## src/rtl/ysyx_23060136_ifu_fetch_pkg.sv

```systemverilog
// ysyx_23060136_ifu_pkg
//   Shared types and constants for the instruction fetch unit:
//   FSM state encoding, fetch exception causes, PC-update operations,
//   reset PC, NOP encoding and the AXI OKAY response code.
package ysyx_23060136_ifu_pkg;

  localparam int unsigned IFU_XLEN     = 32;
  localparam logic [31:0] IFU_RST_PC   = 32'h8000_0000;
  localparam logic [31:0] IFU_NOP_INST = 32'h0000_0013;  // addi x0, x0, 0
  localparam logic [1:0]  RESP_OKAY    = 2'b00;

  typedef enum logic [1:0] {
    S_REQ  = 2'd0,
    S_WAIT = 2'd1,
    S_HOLD = 2'd2
  } ifu_state_e;

  typedef enum logic [1:0] {
    EXC_NONE         = 2'b00,
    EXC_ACCESS_FAULT = 2'b01,
    EXC_MISALIGNED   = 2'b10
  } ifu_exc_cause_e;

  // How req_pc moves on the next clock edge.
  typedef enum logic [1:0] {
    PC_KEEP   = 2'd0,
    PC_INCR   = 2'd1,
    PC_TARGET = 2'd2,
    PC_REDIR  = 2'd3
  } pc_op_e;

endpackage

```

## src/rtl/ysyx_23060136_ifu_fetch_if.sv

```systemverilog
// ysyx_23060136_ifu_fetch_if
//   AXI4-Lite read channels (AR + R) between the fetch unit and memory.
//   Ports:
//     IFU_arvalid / IFU_araddr / IFU_arready   address channel
//     IFU_rvalid / IFU_rdata / IFU_rresp / IFU_rready   data channel
//   Modports: master (fetch unit side), slave (memory side).
interface ysyx_23060136_ifu_fetch_if #(
  parameter int XLEN = 32
);

  logic            IFU_arvalid;
  logic [XLEN-1:0] IFU_araddr;
  logic            IFU_arready;
  logic            IFU_rvalid;
  logic [31:0]     IFU_rdata;
  logic [1:0]      IFU_rresp;
  logic            IFU_rready;

  modport master (
    output IFU_arvalid, IFU_araddr, IFU_rready,
    input  IFU_arready, IFU_rvalid, IFU_rdata, IFU_rresp
  );

  modport slave (
    input  IFU_arvalid, IFU_araddr, IFU_rready,
    output IFU_arready, IFU_rvalid, IFU_rdata, IFU_rresp
  );

endinterface

```

## src/rtl/ysyx_23060136_ifu_fetch_pc_gen.sv

```systemverilog
// ysyx_23060136_ifu_pc_gen
//   Fetch PC bookkeeping: current request PC, pending redirect PC and the
//   drop flag that marks an in-flight response as stale.
//   Ports:
//     clk, rst      clock, synchronous active-high reset
//     pc_op         next req_pc selection (keep / +4 / target / redir_pc)
//     arm_drop      capture target into redir_pc and mark in-flight beat stale
//     clr_drop      stale beat has been consumed; clear drop
//     target        redirect PC (already alignment-adjusted by the caller)
//     req_pc        PC of the current request / held instruction
//     drop          in-flight response must be discarded
module ysyx_23060136_ifu_pc_gen
  import ysyx_23060136_ifu_pkg::*;
#(
  parameter int              XLEN   = 32,
  parameter logic [XLEN-1:0] RST_PC = XLEN'(IFU_RST_PC)
) (
  input  logic            clk,
  input  logic            rst,
  input  pc_op_e          pc_op,
  input  logic            arm_drop,
  input  logic            clr_drop,
  input  logic [XLEN-1:0] target,
  output logic [XLEN-1:0] req_pc,
  output logic            drop
);

  logic [XLEN-1:0] redir_pc;

  always_ff @(posedge clk) begin
    if (rst) begin
      req_pc   <= RST_PC;
      redir_pc <= RST_PC;
      drop     <= 1'b0;
    end else begin
      case (pc_op)
        PC_INCR:   req_pc <= req_pc + XLEN'(4);  // wraps modulo 2^XLEN
        PC_TARGET: req_pc <= target;
        PC_REDIR:  req_pc <= redir_pc;
        default:   req_pc <= req_pc;
      endcase

      // A later redirect simply overwrites redir_pc: latest target wins.
      if (clr_drop) begin
        drop <= 1'b0;
      end else if (arm_drop) begin
        drop     <= 1'b1;
        redir_pc <= target;
      end
    end
  end

endmodule

```

## src/rtl/ysyx_23060136_ifu_fetch.sv

```systemverilog
// ysyx_23060136_ifu_fetch
//   Instruction fetch unit. Owns the fetch PC, issues one AXI4-Lite read
//   per instruction and holds the result for the IF/ID segment register.
//   Advances only when ID consumes (!FORWARD_stallID); honours branch
//   redirects, including those that land on an in-flight bus request.
//   Ports:
//     clk, rst          clock, synchronous active-high reset
//     FORWARD_stallID   ID holds; held instruction not consumed
//     BRANCH_flushIF    redirect request (only taken when not stalled)
//     BRANCH_target     redirect PC
//     bus               AXI4-Lite read master (AR/R)
//     IFU_o_valid       instruction held for ID
//     IFU_o_pc          PC of the held instruction
//     IFU_o_inst        held instruction, NOP when not valid
//     IFU_o_exc         fetch exception on held slot       (EXC_EN only)
//     IFU_o_exc_cause   01 access fault, 10 misaligned     (EXC_EN only)
//   Build option: define YSYX_23060136_IFU_EXC_EN to enable fetch
//   exceptions. Without it rresp is ignored and redirect targets are
//   forced to word alignment.
//
//   state  | meaning
//   S_REQ  | AR valid at req_pc, waiting for arready
//   S_WAIT | request accepted, waiting for the R beat
//   S_HOLD | instruction (or exception) presented to ID
module ysyx_23060136_ifu_fetch
  import ysyx_23060136_ifu_pkg::*;
#(
  parameter int              XLEN     = 32,
  parameter logic [XLEN-1:0] RST_PC   = XLEN'(IFU_RST_PC),
  parameter logic [31:0]     NOP_INST = IFU_NOP_INST
) (
  input  logic                        clk,
  input  logic                        rst,
  input  logic                        FORWARD_stallID,
  input  logic                        BRANCH_flushIF,
  input  logic [XLEN-1:0]             BRANCH_target,
  ysyx_23060136_ifu_fetch_if.master   bus,
  output logic                        IFU_o_valid,
  output logic [XLEN-1:0]             IFU_o_pc,
  output logic [31:0]                 IFU_o_inst
`ifdef YSYX_23060136_IFU_EXC_EN
  ,
  output logic                        IFU_o_exc,
  output logic [1:0]                  IFU_o_exc_cause
`endif
);

  ifu_state_e      state;
  logic [31:0]     inst_q;
  logic            exc_q;
  ifu_exc_cause_e  exc_cause_q;

  logic [XLEN-1:0] req_pc;
  logic            drop;
  pc_op_e          pc_op;
  logic            arm_drop;
  logic            clr_drop;

  logic            redirect;
  logic [XLEN-1:0] target_eff;
  logic            misaligned;
  logic            resp_err;

  assign redirect = BRANCH_flushIF && !FORWARD_stallID;

`ifdef YSYX_23060136_IFU_EXC_EN
  assign target_eff = BRANCH_target;
  assign misaligned = |req_pc[1:0];
  assign resp_err   = (bus.IFU_rresp != RESP_OKAY);
  assign IFU_o_exc       = exc_q;
  assign IFU_o_exc_cause = exc_cause_q;
`else
  assign target_eff = {BRANCH_target[XLEN-1:2], 2'b00};
  assign misaligned = 1'b0;
  assign resp_err   = 1'b0;
  logic unused_sink;
  assign unused_sink = ^{bus.IFU_rresp, BRANCH_target[1:0], exc_q, exc_cause_q};
`endif

  ysyx_23060136_ifu_pc_gen #(
    .XLEN   (XLEN),
    .RST_PC (RST_PC)
  ) u_pc_gen (
    .clk      (clk),
    .rst      (rst),
    .pc_op    (pc_op),
    .arm_drop (arm_drop),
    .clr_drop (clr_drop),
    .target   (target_eff),
    .req_pc   (req_pc),
    .drop     (drop)
  );

  // PC-side control. A redirect while a request is on the bus cannot
  // cancel it (AXI), so it is parked in redir_pc and the beat dropped.
  always_comb begin
    pc_op    = PC_KEEP;
    arm_drop = 1'b0;
    clr_drop = 1'b0;
    case (state)
      S_REQ: begin
        if (misaligned) begin
          if (redirect) pc_op = PC_TARGET;  // nothing issued, retarget freely
        end else if (redirect) begin
          arm_drop = 1'b1;
        end
      end
      S_WAIT: begin
        if (bus.IFU_rvalid) begin
          if (redirect) begin
            pc_op    = PC_TARGET;
            clr_drop = 1'b1;
          end else if (drop) begin
            pc_op    = PC_REDIR;
            clr_drop = 1'b1;
          end
        end else if (redirect) begin
          arm_drop = 1'b1;
        end
      end
      S_HOLD: begin
        if (redirect)              pc_op = PC_TARGET;
        else if (!FORWARD_stallID) pc_op = PC_INCR;
      end
      default: pc_op = PC_KEEP;
    endcase
  end

  always_ff @(posedge clk) begin
    if (rst) begin
      state       <= S_REQ;
      inst_q      <= NOP_INST;
      exc_q       <= 1'b0;
      exc_cause_q <= EXC_NONE;
    end else begin
      case (state)
        S_REQ: begin
          if (misaligned) begin
            if (!redirect) begin
              state       <= S_HOLD;
              inst_q      <= NOP_INST;
              exc_q       <= 1'b1;
              exc_cause_q <= EXC_MISALIGNED;
            end
          end else if (bus.IFU_arready) begin
            state <= S_WAIT;
          end
        end
        S_WAIT: begin
          if (bus.IFU_rvalid) begin
            if (drop || redirect) begin
              state <= S_REQ;
            end else begin
              state <= S_HOLD;
              if (resp_err) begin
                inst_q      <= NOP_INST;
                exc_q       <= 1'b1;
                exc_cause_q <= EXC_ACCESS_FAULT;
              end else begin
                inst_q <= bus.IFU_rdata;
              end
            end
          end
        end
        S_HOLD: begin
          if (redirect || !FORWARD_stallID) begin
            state       <= S_REQ;
            exc_q       <= 1'b0;
            exc_cause_q <= EXC_NONE;
          end
        end
        default: state <= S_REQ;
      endcase
    end
  end

  // Outputs are decodes of registered state only.
  assign bus.IFU_arvalid = (state == S_REQ) && !misaligned;
  assign bus.IFU_araddr  = req_pc;
  assign bus.IFU_rready  = (state == S_WAIT);

  assign IFU_o_valid = (state == S_HOLD);
  assign IFU_o_pc    = req_pc;
  assign IFU_o_inst  = IFU_o_valid ? inst_q : NOP_INST;

endmodule

```

## src/flat_wrapper.sv

```systemverilog
// flat-port wrapper written by rule: the top's interface ports become plain ports
module ysyx_23060136_ifu_fetch_flat import ysyx_23060136_ifu_pkg::*;
#(
  parameter int              XLEN     = 32,
  parameter logic [XLEN-1:0] RST_PC   = XLEN'(IFU_RST_PC),
  parameter logic [31:0]     NOP_INST = IFU_NOP_INST
)
  (clk, rst, FORWARD_stallID, BRANCH_flushIF, BRANCH_target, IFU_o_valid, IFU_o_pc, IFU_o_inst, bus_IFU_arvalid, bus_IFU_araddr, bus_IFU_rready, bus_IFU_arready, bus_IFU_rvalid, bus_IFU_rdata, bus_IFU_rresp);
  ysyx_23060136_ifu_fetch_if #(.XLEN(XLEN)) bus_i ();
  input  logic clk;
  input  logic rst;
  input  logic FORWARD_stallID;
  input  logic BRANCH_flushIF;
  input  logic [XLEN-1:0] BRANCH_target;
  output logic IFU_o_valid;
  output logic [XLEN-1:0] IFU_o_pc;
  output logic [31:0] IFU_o_inst;
  output wire logic [$bits(bus_i.IFU_arvalid)-1:0] bus_IFU_arvalid;
  output wire logic [$bits(bus_i.IFU_araddr)-1:0] bus_IFU_araddr;
  output wire logic [$bits(bus_i.IFU_rready)-1:0] bus_IFU_rready;
  input wire logic [$bits(bus_i.IFU_arready)-1:0] bus_IFU_arready;
  input wire logic [$bits(bus_i.IFU_rvalid)-1:0] bus_IFU_rvalid;
  input wire logic [$bits(bus_i.IFU_rdata)-1:0] bus_IFU_rdata;
  input wire logic [$bits(bus_i.IFU_rresp)-1:0] bus_IFU_rresp;
  assign bus_IFU_arvalid = bus_i.IFU_arvalid;
  assign bus_IFU_araddr = bus_i.IFU_araddr;
  assign bus_IFU_rready = bus_i.IFU_rready;
  assign bus_i.IFU_arready = bus_IFU_arready;
  assign bus_i.IFU_rvalid = bus_IFU_rvalid;
  assign bus_i.IFU_rdata = bus_IFU_rdata;
  assign bus_i.IFU_rresp = bus_IFU_rresp;
  ysyx_23060136_ifu_fetch #(.XLEN(XLEN), .RST_PC(RST_PC), .NOP_INST(NOP_INST)) u_core (.clk(clk), .rst(rst), .FORWARD_stallID(FORWARD_stallID), .BRANCH_flushIF(BRANCH_flushIF), .BRANCH_target(BRANCH_target), .bus(bus_i), .IFU_o_valid(IFU_o_valid), .IFU_o_pc(IFU_o_pc), .IFU_o_inst(IFU_o_inst));
endmodule
```

## config.mk

```make
export PLATFORM = ihp-sg13g2
export DESIGN_NAME = ysyx_23060136_ifu_fetch_flat
export DESIGN_NICKNAME = d
export VERILOG_FILES = /design/src/rtl/ysyx_23060136_ifu_fetch_pkg.sv /design/src/rtl/ysyx_23060136_ifu_fetch_if.sv /design/src/rtl/ysyx_23060136_ifu_fetch_pc_gen.sv /design/src/rtl/ysyx_23060136_ifu_fetch.sv /design/src/flat_wrapper.sv
export SDC_FILE = /design/constraint.sdc
export NUM_CORES = 1
export LEC_CHECK = 0
export BUFFER_PORTS_ARGS = -buffer_cell sg13g2_buf_1
export CAP_MARGIN = 20
export CELL_PAD_IN_SITES_DETAIL_PLACEMENT = 0
export CELL_PAD_IN_SITES_GLOBAL_PLACEMENT = 2
export CORE_ASPECT_RATIO = 0.9
export CORE_MARGIN = 22
export CORE_UTILIZATION = 36
export CTS_BUF_LIST = sg13g2_buf_8
export CTS_CLUSTER_SIZE = 4
export DETAILED_ROUTE_END_ITERATION = 7
export GPL_TIMING_DRIVEN = 0
export PLACE_DENSITY_LB_ADDON = 0.2
export SLEW_MARGIN = 20
export SYNTH_ARGS = -nofsm -noshare
export SYNTH_HDL_FRONTEND = slang
export SYNTH_SLANG_ARGS = --single-unit
```

## constraint.sdc

```tcl
create_clock -name clk -period 2.6 [get_ports clk]
set_input_delay 0.13 -clock clk [delete_from_list [all_inputs] [get_ports clk]]
set_output_delay 0.13 -clock clk [all_outputs]
set_load 0.02 [all_outputs]
```

==> metrics.yaml, run 1 <==
power:
  leakage_nw: 946
  p_total_mw: 3.23
  ir_worst_vdd_uv: 4960
  power_density_nw_per_um2: 261
timing:
  relSlewSlack_pct: 83.0
  rsz0062_at_grt: "false"
  finClkSkew_ns: 0.00376
  drv_slew: 0
  fin_crit_sh_pct: 75.1
  fin_ws_ns: 0.647
  finalSetupViolCount: 0
  setup_tns_ns: 0
  hold_violations: 0
  worst_slew_pin_slew_ns: 0.427
  fin_crit_ns: 1.95
  fin_hold_ws_ns: 0.0629
  drv_fanout: 1
  fmaxAchievable_mhz: 512
layout:
  finalNetCount: 1058
  fin_area_sq_um: 12400
  syn2layout_area_growth_pct: 26.1
  antennaDiodeCount: 0
  drive_above_1_share_pct: 4.16
  fillers: 1712
run_status:
  outcome: "complete, but fails checks"
  violations: "max-fanout violations"
global_route:
  grt_pass1_vias: 5623
  track_usage_pct: 8.90
  grt_pass1_wl_microns: 42500
  grt_overflow: 0
  antenna_found_initial: 0
  grt_max_degree: 17
worst_setup_path:
  required_ns: 2.71
  critPathSlowestCell: "nor4_2"
  cp-end-kind: "register"
  critPathKind: "register to register"
  critical_path.max_fanout: 8
  cp.arrival_ns: 2.07
  worstSetupStartpointType: "register"
  critPathMostFrequentCell: "nand4_1"
  cp_slowest_stage_delay_ns: 0.31
  rrSetupSlack_ns: 0.65
  worstPathCellList: "buf_16 -> nand4_1 -> buf_4 -> nor4_2 -> buf_8 -> buf_1 -> nand4_1 -> and2_1 -> a221oi_1 -> nor2_1"
place:
  port_buffers: 161
  place_congestion: 0.554
  place_hpwl_microns: 24000
  dp_worst_setup_slack_ns: 0.671
  placed_area_sq_um: 12000
clocking:
  clk_pin_slew_ns: 0.03
  root_buffer: "buf_8"
  cts-htree-levels: 4
  clock-sinks: 95
  cts-resized-gates: 0
  clk_path_buf_depth: 2
  ctsHoldBuffers: 0
  numCtsBuffers: 17
  cts_setup_buffers: 0
  cts_tree: "built"
  clk_latency_ns: 0.23
yosys:
  syn_area_sq_um: 9810
  yosysTopAreaCellShare_pct: 47.4
  yosysWarningCount: 1
  yosys_most_used_dff: "dfrbpq_1"
  synth_common_cells: "147 x nand2_1, 95 x dfrbpq_1, 88 x a21oi_1"
  post-synth-top-area-cell: "dfrbpq_1"
  syn_inst: 670
  ys_ff_latch: 95
  synth_most_common_cell: "nand2_1"
  avgSynthCellArea_sq_um: 14.6
  synth_seq_area_share_pct: 47.4
  synthDistinctLibCells: 35
  synth.area.top_cells: "dfrbpq_1 47%, nand2_1 11%, a21oi_1 8.1%, buf_1 4.9%, and2_1 3.5%"
die:
  taps: 0
  rows: 41
  die_y_microns: 201
  io_pins: 171
  core_sq_um: 26900
  die-area_sq_um: 43700
  start_util_pct: 36.4
  die_x_microns: 218
detailed_routing:
  num_vias: 5378
  ant_nets: 0
  dr.first_iter.drc_count: 245
  vias_per_cell: 5.46
  routedWlPerCell_microns: 29.2
  wl_microns: 28700
  dr.pass1.iters: 4
  drc: 0
min_path:
  hold_class: "primary input to register"
run:
  maxCapViolations: 0
## worst paths after layout
kind,start,end,cells past startpoint
min,bus_IFU_rdata[15],u_core.inst_q[15],3
max reg2reg,u_core.u_pc_gen.req_pc[2],u_core.u_pc_gen.req_pc[23],10
min reg2reg,u_core.inst_q[21],u_core.inst_q[21],2
max,u_core.u_pc_gen.req_pc[2],u_core.u_pc_gen.req_pc[23],10
## cell usage in the layout (no fill, tap or decap), types with 3 or more instances in the layout
cell type / Yosys / routed
or3_1: 3 / 3
tielo: 1 / 4
a21oi_1: 88 / 88
xnor2_1: 3 / 3
nand2b_1: 23 / 23
dfrbpq_1: 95 / 95
nand3_1: 15 / 15
buf_4: 4 / 4
tiehi: 1 / 95
buf_2: 10 / 10
o21ai_1: 36 / 36
a21o_1: 7 / 7
inv_1: 19 / 20
buf_1: 66 / 266
a22oi_1: 21 / 21
nand2_1: 147 / 147
or2_1: 5 / 5
a221oi_1: 17 / 17
nor2_1: 12 / 12
nand4_1: 12 / 12
nor3_1: 15 / 15
buf_8: 4 / 21
and3_1: 4 / 4
and2_1: 38 / 38
nor2b_1: 8 / 8
## area by class of cell
cell class / instances / area, sq um / area share [%]
multi-input combinational: 469 / 4270 / 34.5
clock inverter: 1 / 5.44 / 0.0440
timing repair buffer: 200 / 1450 / 11.7
inverter: 19 / 103 / 0.836
buffer: 85 / 767 / 6.20
sequential: 95 / 4650 / 37.6
clock buffer: 17 / 401 / 3.24
tie: 99 / 719 / 5.81
## per-stage QoR
step                      std cells  util [%]
after detailed placement        967      44.4
final                           985      46.0
after CTS                       985      46.0
after floorplan                 767         -
after global placement          928      43.4
after global routing            985      46.0
## sequential cells by signal, summed over array words and instances, names as in the netlist
signal                    flops
u_core.u_pc_gen.req_pc       30
u_core.u_pc_gen.redir_pc     30
u_core.state                  2
u_core.u_pc_gen.drop          1
u_core.inst_q                32
## power by group
| group | internal [mW] | switching [mW] |
|---|---|---|
| Sequential | 2.05 | 0.0333 |
| Combinational | 0.108 | 0.194 |
| Clock | 0.477 | 0.370 |
| Total | 2.63 | 0.597 |
## kinds of logic after synthesis
kind of cell	after synthesis	synth area share [%]
AOI/OAI and AO/OA	170	17.4
DFF	95	47.4
other	2	0.148
muxes	2	0.370
xor gates and xnor gates	5	0.740
buffers and inverters	104	8.88
and+or+nand+nor	292	25.1
## worst max-delay path: cells and delay by family, from the launching register on
kind | cells | cell delay (ns)
simple gates | 5 | 0.88
buf+inv | 4 | 0.57
compound gates | 1 | 0.14
flops | 1 | 0.23
## per-layer routing
metal	up-vias	global-route usage (%)	wire, microns
Metal2	2429	20.8	14700
Metal1	2859	-	-
Metal4	0	0.0519	405
Metal5	-	0	0
Metal3	90	15.4	13600
(Power assumes the default switching activity.)
==> run 2: changes to the inputs <==
--- a/config.mk
+++ b/config.mk
@@ -11,7 +11,7 @@
 export CELL_PAD_IN_SITES_GLOBAL_PLACEMENT = 2
 export CORE_ASPECT_RATIO = 0.9
 export CORE_MARGIN = 22
-export CORE_UTILIZATION = 36
+export CORE_UTILIZATION = 34
 export CTS_BUF_LIST = sg13g2_buf_8
 export CTS_CLUSTER_SIZE = 4
 export DETAILED_ROUTE_END_ITERATION = 7
==> constraint.sdc (replaced) <==
create_clock -name clk -period 1.9 [get_ports clk]
set_input_delay 0.095 -clock clk [delete_from_list [all_inputs] [get_ports clk]]
set_output_delay 0.095 -clock clk [all_outputs]
set_load 0.02 [all_outputs]
==> run 2 against run 1 <==
  * Final cell count increased by 0.61%
  * Critical path depth is 1 higher
  * The flow still finishes with violations (max-fanout violations)
  * Cell area rose by 0.50%
  * Highest routed layer is now Metal5
  * Largest cell class unchanged
  * Power is 37% higher
  * Clock-buffer cell count unchanged
  * Non-clock buffer count up 6
  * Flip-flop and latch count did not move
  * Worst hold slack worse by 0.033 ns
  * Combinational power up 37%
  * Fmax rose by 11%
==> metrics.yaml, run 2 (synthesized netlist as in run 1, its figures left out) <==
global_route:
  use_metal4_pct: 0
  grt_pass1_vias: 5551
  grt_max_degree: 17
  busiest_layer: "Metal2"
  grt_pass1_wl_microns: 43100
  grtUsagemetal3_pct: 14.9
  track_usage_pct: 8.60
  grt_overflow: 0
  antenna_found_initial: 0
  metal2_usage_pct: 19.9
layout:
  syn2layout_area_growth_pct: 26.7
  final_cell_mix: "267 x buf_1, 146 x nand2_1, 95 x dfrbpq_1, 95 x tiehi, 88 x a21oi_1"
  fin_area_sq_um: 12400
  final_common_cell: "buf_1"
  drive_above_1_share_pct: 4.74
  fillers: 1813
  stdcell_count: 991
  antennaDiodeCount: 0
  reg_top3: "u_core.inst_q: 32 flops, u_core.u_pc_gen.redir_pc: 30 flops, u_core.u_pc_gen.req_pc: 30 flops"
  regMostFlops: "u_core.inst_q"
  largest_register_ffs: 32
  finalNetCount: 1064
timing:
  drv_fanout: 1
  fin_hold_ws_ns: 0.0298
  fin_crit_sh_pct: 92.7
  hold_violations: 0
  finClkSkew_ns: 0.00345
  worst_slew_pin_slew_ns: 0.346
  finalSetupViolCount: 0
  setup_tns_ns: 0
  fin_crit_ns: 1.76
  fmaxAchievable_mhz: 568
  relSlewSlack_pct: 86.2
  rsz0062_at_grt: "false"
  drv_slew: 0
place:
  place_hpwl_microns: 24400
  placed_area_sq_um: 12000
  place_inst: 967
  place_congestion: 0.529
  port_buffers: 161
detailed_routing:
  wl_microns: 29400
  vias_per_cell: 5.53
  dr.first_iter.drc_count: 241
  ant_nets: 0
  dr.pass1.iters: 4
  routedWlPerCell_microns: 29.7
  num_vias: 5482
  drc: 0
clocking:
  clk_latency_ns: 0.23
  clock-sinks: 95
  cts-htree-levels: 4
  cts_tree: "built"
  clk_path_buf_depth: 2
  numCtsBuffers: 17
  root_buffer: "buf_8"
  clk_pin_slew_ns: 0.03
power:
  ir_worst_vdd_uv: 13900
  p_total_mw: 4.44
  power_density_nw_per_um2: 357
  leakage_nw: 1030
min_path:
  hold_class: "primary input to register"
worst_setup_path:
  critPathKind: "register to register"
  critical_path.max_fanout: 8
  cp-end-kind: "register"
  cp_num_buf_inv: 6
  cp_slowest_stage_delay_ns: 0.24
  cp_top_family: "buffers and inverters"
  required_ns: 1.99
  cp.arrival_ns: 1.85
  worstSetupStartpointType: "register"
  worstPathCellList: "nand2b_1 -> inv_1 -> buf_1 -> and2_1 -> nor2_2 -> buf_4 -> buf_4 -> buf_2 -> buf_2 -> a22oi_1 -> a221oi_1"
  critPathSlowestCell: "dfrbpq_1"
die:
  io_pins: 171
  die_x_microns: 223
  die-area_sq_um: 45800
  core_sq_um: 28300
  start_util_pct: 34.6
  rows: 42
  taps: 0
  die_y_microns: 205
run:
  maxCapViolations: 0
run_status:
  outcome: "complete, but fails checks"
  violations: "max-fanout violations"
-- run 2: changes by cell type in the layout (fill, tap and decap cells not counted), sizes merged --
cell | before | now
buf | 302 | 308
-- run 2: cell type report --
cell class              count  area, sq um  share of cell area [%]
tie cells                  99          719                    5.78
repair buffers            206         1510                    12.1
clock buffers              17          401                    3.22
inverters                  19          103                   0.832
flip-flops and latches     95         4650                    37.4
multi-input cells         469         4280                    34.4
plain buffers              85          767                    6.17
clock inverters             1         5.44                  0.0438
-- run 2: repair_timing --
item                       in CTS  in global routing
pin swaps                       1                  5
hold buffers                    0                  0
gates resized for setup         1                  5
setup buffers                   1                  5
setup endpoints to repair       9                 18
-- run 2: through the flow --
step                      utilization [%]  setup WS (ns)
after floorplan                         -          0.437
after global placement               41.2          0.213
after detailed placement             42.2        -0.0882
after CTS                            43.7        0.00355
after global routing                 43.9        0.00248
final                                43.9          0.138
-- run 2: routing by layer --
| metal | vias up | routed length, microns |
|---|---|---|
| Metal5 | - | 108 |
| Metal3 | 107 | 14000 |
| Metal2 | 2498 | 14600 |
| Metal1 | 2871 | - |
| Metal4 | 6 | 675 |
-- run 2: power by group --
| group | total [mW] | internal (mW) | switching (mW) |
|---|---|---|---|
| sequential | 2.85 | 2.80 | 0.0460 |
| combinational | 0.415 | 0.150 | 0.265 |
| clock | 1.18 | 0.654 | 0.523 |
-- run 2: path summary, 6_finish.rpt --
| kind | from | to | slack [ns] | cells after the start |
|---|---|---|---|---|
| max | u_core.state[0] | u_core.u_pc_gen.req_pc[18] | 0.14 | 11 |
| min | bus_IFU_rdata[29] | u_core.inst_q[29] | 0.03 | 3 |
| max reg2reg | u_core.state[0] | u_core.u_pc_gen.req_pc[18] | 0.14 | 11 |
| min reg2reg | u_core.inst_q[31] | u_core.inst_q[31] | 0.30 | 2 |
-- run 2: worst register-to-register path, stage by stage (launching register included) --
cell and delay [ns]:
dfrbpq_1 0.24, nand2b_1 0.13, inv_1 0.05, buf_1 0.14, and2_1 0.13, nor2_2 0.13, buf_4 0.15, buf_4 0.14
buf_2 0.13, buf_2 0.16, a22oi_1 0.08, a221oi_1 0.13
==> run 3: changes to the inputs <==
--- a/config.mk
+++ b/config.mk
@@ -16,7 +16,7 @@
 export CTS_CLUSTER_SIZE = 4
 export DETAILED_ROUTE_END_ITERATION = 7
 export GPL_TIMING_DRIVEN = 0
-export PLACE_DENSITY_LB_ADDON = 0.2
+export PLACE_DENSITY_LB_ADDON = 0.1
 export SLEW_MARGIN = 20
 export SYNTH_ARGS = -nofsm -noshare
 export SYNTH_HDL_FRONTEND = slang
==> run 3 against run 2 <==
  * The flow still finishes with violations (max-fanout violations)
  * Sequential power is essentially flat
  * Clock skew is 0.0021 ns higher
  * Flip-flop and latch count stayed put
  * Clock power barely moved
  * Combinational power about the same
  * Core utilization is 0.077 points higher
  * Via count decreased by 1.7%
  * Critical path type unchanged
  * Largest power group unchanged
==> metrics.yaml, run 3 (synthesized netlist as in run 1, its figures left out) <==
timing:
  finalSetupViolCount: 0
  fin_crit_sh_pct: 94.4
  fmaxAchievable_mhz: 558
  fin_crit_ns: 1.79
  worst_slew_pin_slew_ns: 0.414
  hold_violations: 0
  drv_fanout: 1
  finClkSkew_ns: 0.00555
  relSlewSlack_pct: 83.5
  setup_tns_ns: 0
  drv_slew: 0
  rsz0062_at_grt: "false"
worst_setup_path:
  r2r-end: "u_core.u_pc_gen.req_pc[24]"
  critical_path.max_fanout: 8
  reg2regPathDepth: 10
  cp-end-kind: "register"
  worstSetupStartpointType: "register"
  cp.arrival_ns: 1.91
  required_ns: 2.02
  critPathKind: "register to register"
  rrSetupSlack_ns: 0.11
  worstReg2RegStart: "u_core.u_pc_gen.req_pc[10]"
detailed_routing:
  vias_per_cell: 5.42
  drt-metal2-wl_microns: 14900
  routed-wl-metal4_microns: 355
  wl_metal3_microns: 14200
  drc: 0
  wl_microns: 29400
  num_vias: 5387
  routedWlPerCell_microns: 29.6
  dr.pass1.iters: 4
  dr.first_iter.drc_count: 266
  ant_nets: 0
clocking:
  clk_latency_ns: 0.23
  ctsHoldBuffers: 0
  numCtsBuffers: 17
  clock-sinks: 95
  clk_path_buf_depth: 2
  clk_pin_slew_ns: 0.03
  cts_tree: "built"
  cts-htree-levels: 4
  root_buffer: "buf_8"
die:
  taps: 0
  io_pins: 171
  rows: 42
  core_sq_um: 28300
  start_util_pct: 34.6
  die-area_sq_um: 45800
  die_x_microns: 223
  die_y_microns: 205
layout:
  syn2layout_area_growth_pct: 27.0
  reg_top3: "u_core.inst_q: 32 flops, u_core.u_pc_gen.redir_pc: 30 flops, u_core.u_pc_gen.req_pc: 30 flops"
  seq_area_sq_um: 4650
  drive_above_1_share_pct: 4.73
  multi_input_area_sq_um: 4280
  final_cell_mix: "270 x buf_1, 146 x nand2_1, 95 x dfrbpq_1, 95 x tiehi, 88 x a21oi_1"
  fillers: 1831
  regMostFlops: "u_core.inst_q"
  largest_register_ffs: 32
  final_common_cell: "buf_1"
  finalNetCount: 1067
  stdcell_count: 994
  antennaDiodeCount: 0
run:
  maxCapViolations: 0
min_path:
  hold_class: "primary input to register"
  worstHoldStart: "bus_IFU_rdata[6]"
  whs_path_depth: 3
  holdPathEnd: "u_core.inst_q[6]"
place:
  place_congestion: 0.533
  place_inst: 967
  port_buffers: 161
  place_hpwl_microns: 24400
power:
  ir_worst_vdd_uv: 22700
  power_density_nw_per_um2: 355
  leakage_nw: 1030
  p_total_mw: 4.43
global_route:
  grt_pass1_wl_microns: 42800
  track_usage_pct: 8.61
  grt_pass1_vias: 5604
  antenna_found_initial: 0
  grt_overflow: 0
  grt_max_degree: 17
run_status:
  violations: "max-fanout violations"
  outcome: "complete, but fails checks"
==> run 3: cell types whose count changed in the layout (fill, tap and decap cells not counted) <==
cell | previous run | this run
buf_1 | 267 | 270
==> run 3: how the worst max path moves through the flow <==
| stage | startpoint | to | slack [ns] | cells after the start |
|---|---|---|---|---|
| floorplan | u_core.u_pc_gen.req_pc[2] | u_core.u_pc_gen.req_pc[23] | 0.44 | 9 |
| global placement | u_core.u_pc_gen.req_pc[2] | u_core.u_pc_gen.req_pc[28] | 0.22 | 8 |
| detailed placement | u_core.state[0] | u_core.u_pc_gen.req_pc[19] | -0.11 | 11 |
| CTS | u_core.state[1] | u_core.u_pc_gen.req_pc[26] | 0.05 | 11 |
| global route | u_core.u_pc_gen.req_pc[10] | u_core.u_pc_gen.req_pc[18] | 0.01 | 9 |
| finish | u_core.u_pc_gen.req_pc[10] | u_core.u_pc_gen.req_pc[24] | 0.11 | 10 |
==> run 3: through the flow <==
stage | cell area (sq um) | util (%) | hold slack [ns] | setup slack [ns]
final | 12500 | 43.9 | 0.0294 | 0.107
after floorplan | 10500 | - | 0.182 | 0.437
after CTS | 12400 | 43.7 | 0.00528 | 0.0533
after global placement | 11700 | 41.2 | 0.263 | 0.222
after global routing | 12500 | 43.9 | 0.00891 | 0.0106
after detailed placement | 12000 | 42.2 | 0.266 | -0.105
==> run 3: critical path: stages (launching register included) <==
cell	delay (ns)
dfrbpq_1	0.27
nand4_1	0.25
nor4_2	0.17
buf_2	0.13
buf_8	0.08
buf_1	0.20
nand4_1	0.18
buf_1	0.11
o21ai_1	0.10
nand3_1	0.10
and3_1	0.09
==> run 3: power by group <==
part,internal (mW),switching [mW]
combinational,0.150,0.264
clock,0.654,0.514
sequential,2.80,0.0437
total,3.61,0.822
==> run 3: cell type report <==
type                            instances  area share, %
Buffer                                 85           6.16
Tie cell                               99           5.77
Clock inverter                          1         0.0437
Clock buffer                           17           3.22
Inverter                               19          0.830
Sequential cell                        95           37.4
Timing Repair Buffer                  209           12.3
Multi-Input combinational cell        469           34.3
==> run 3: metal layers <==
metal	vias up	track usage, %	share of wire (%)
Metal2	2447	19.7	51
Metal5	-	0	0
Metal4	0	0	1.2
Metal3	65	15.2	48
Metal1	2875	-	-
==> run 3: timing repair <==
item	in CTS	in global routing
resized for setup	2	3
cloned	0	0
pin swaps	1	3
setup buffers	2	7
endpoints found under the setup margin	9	19
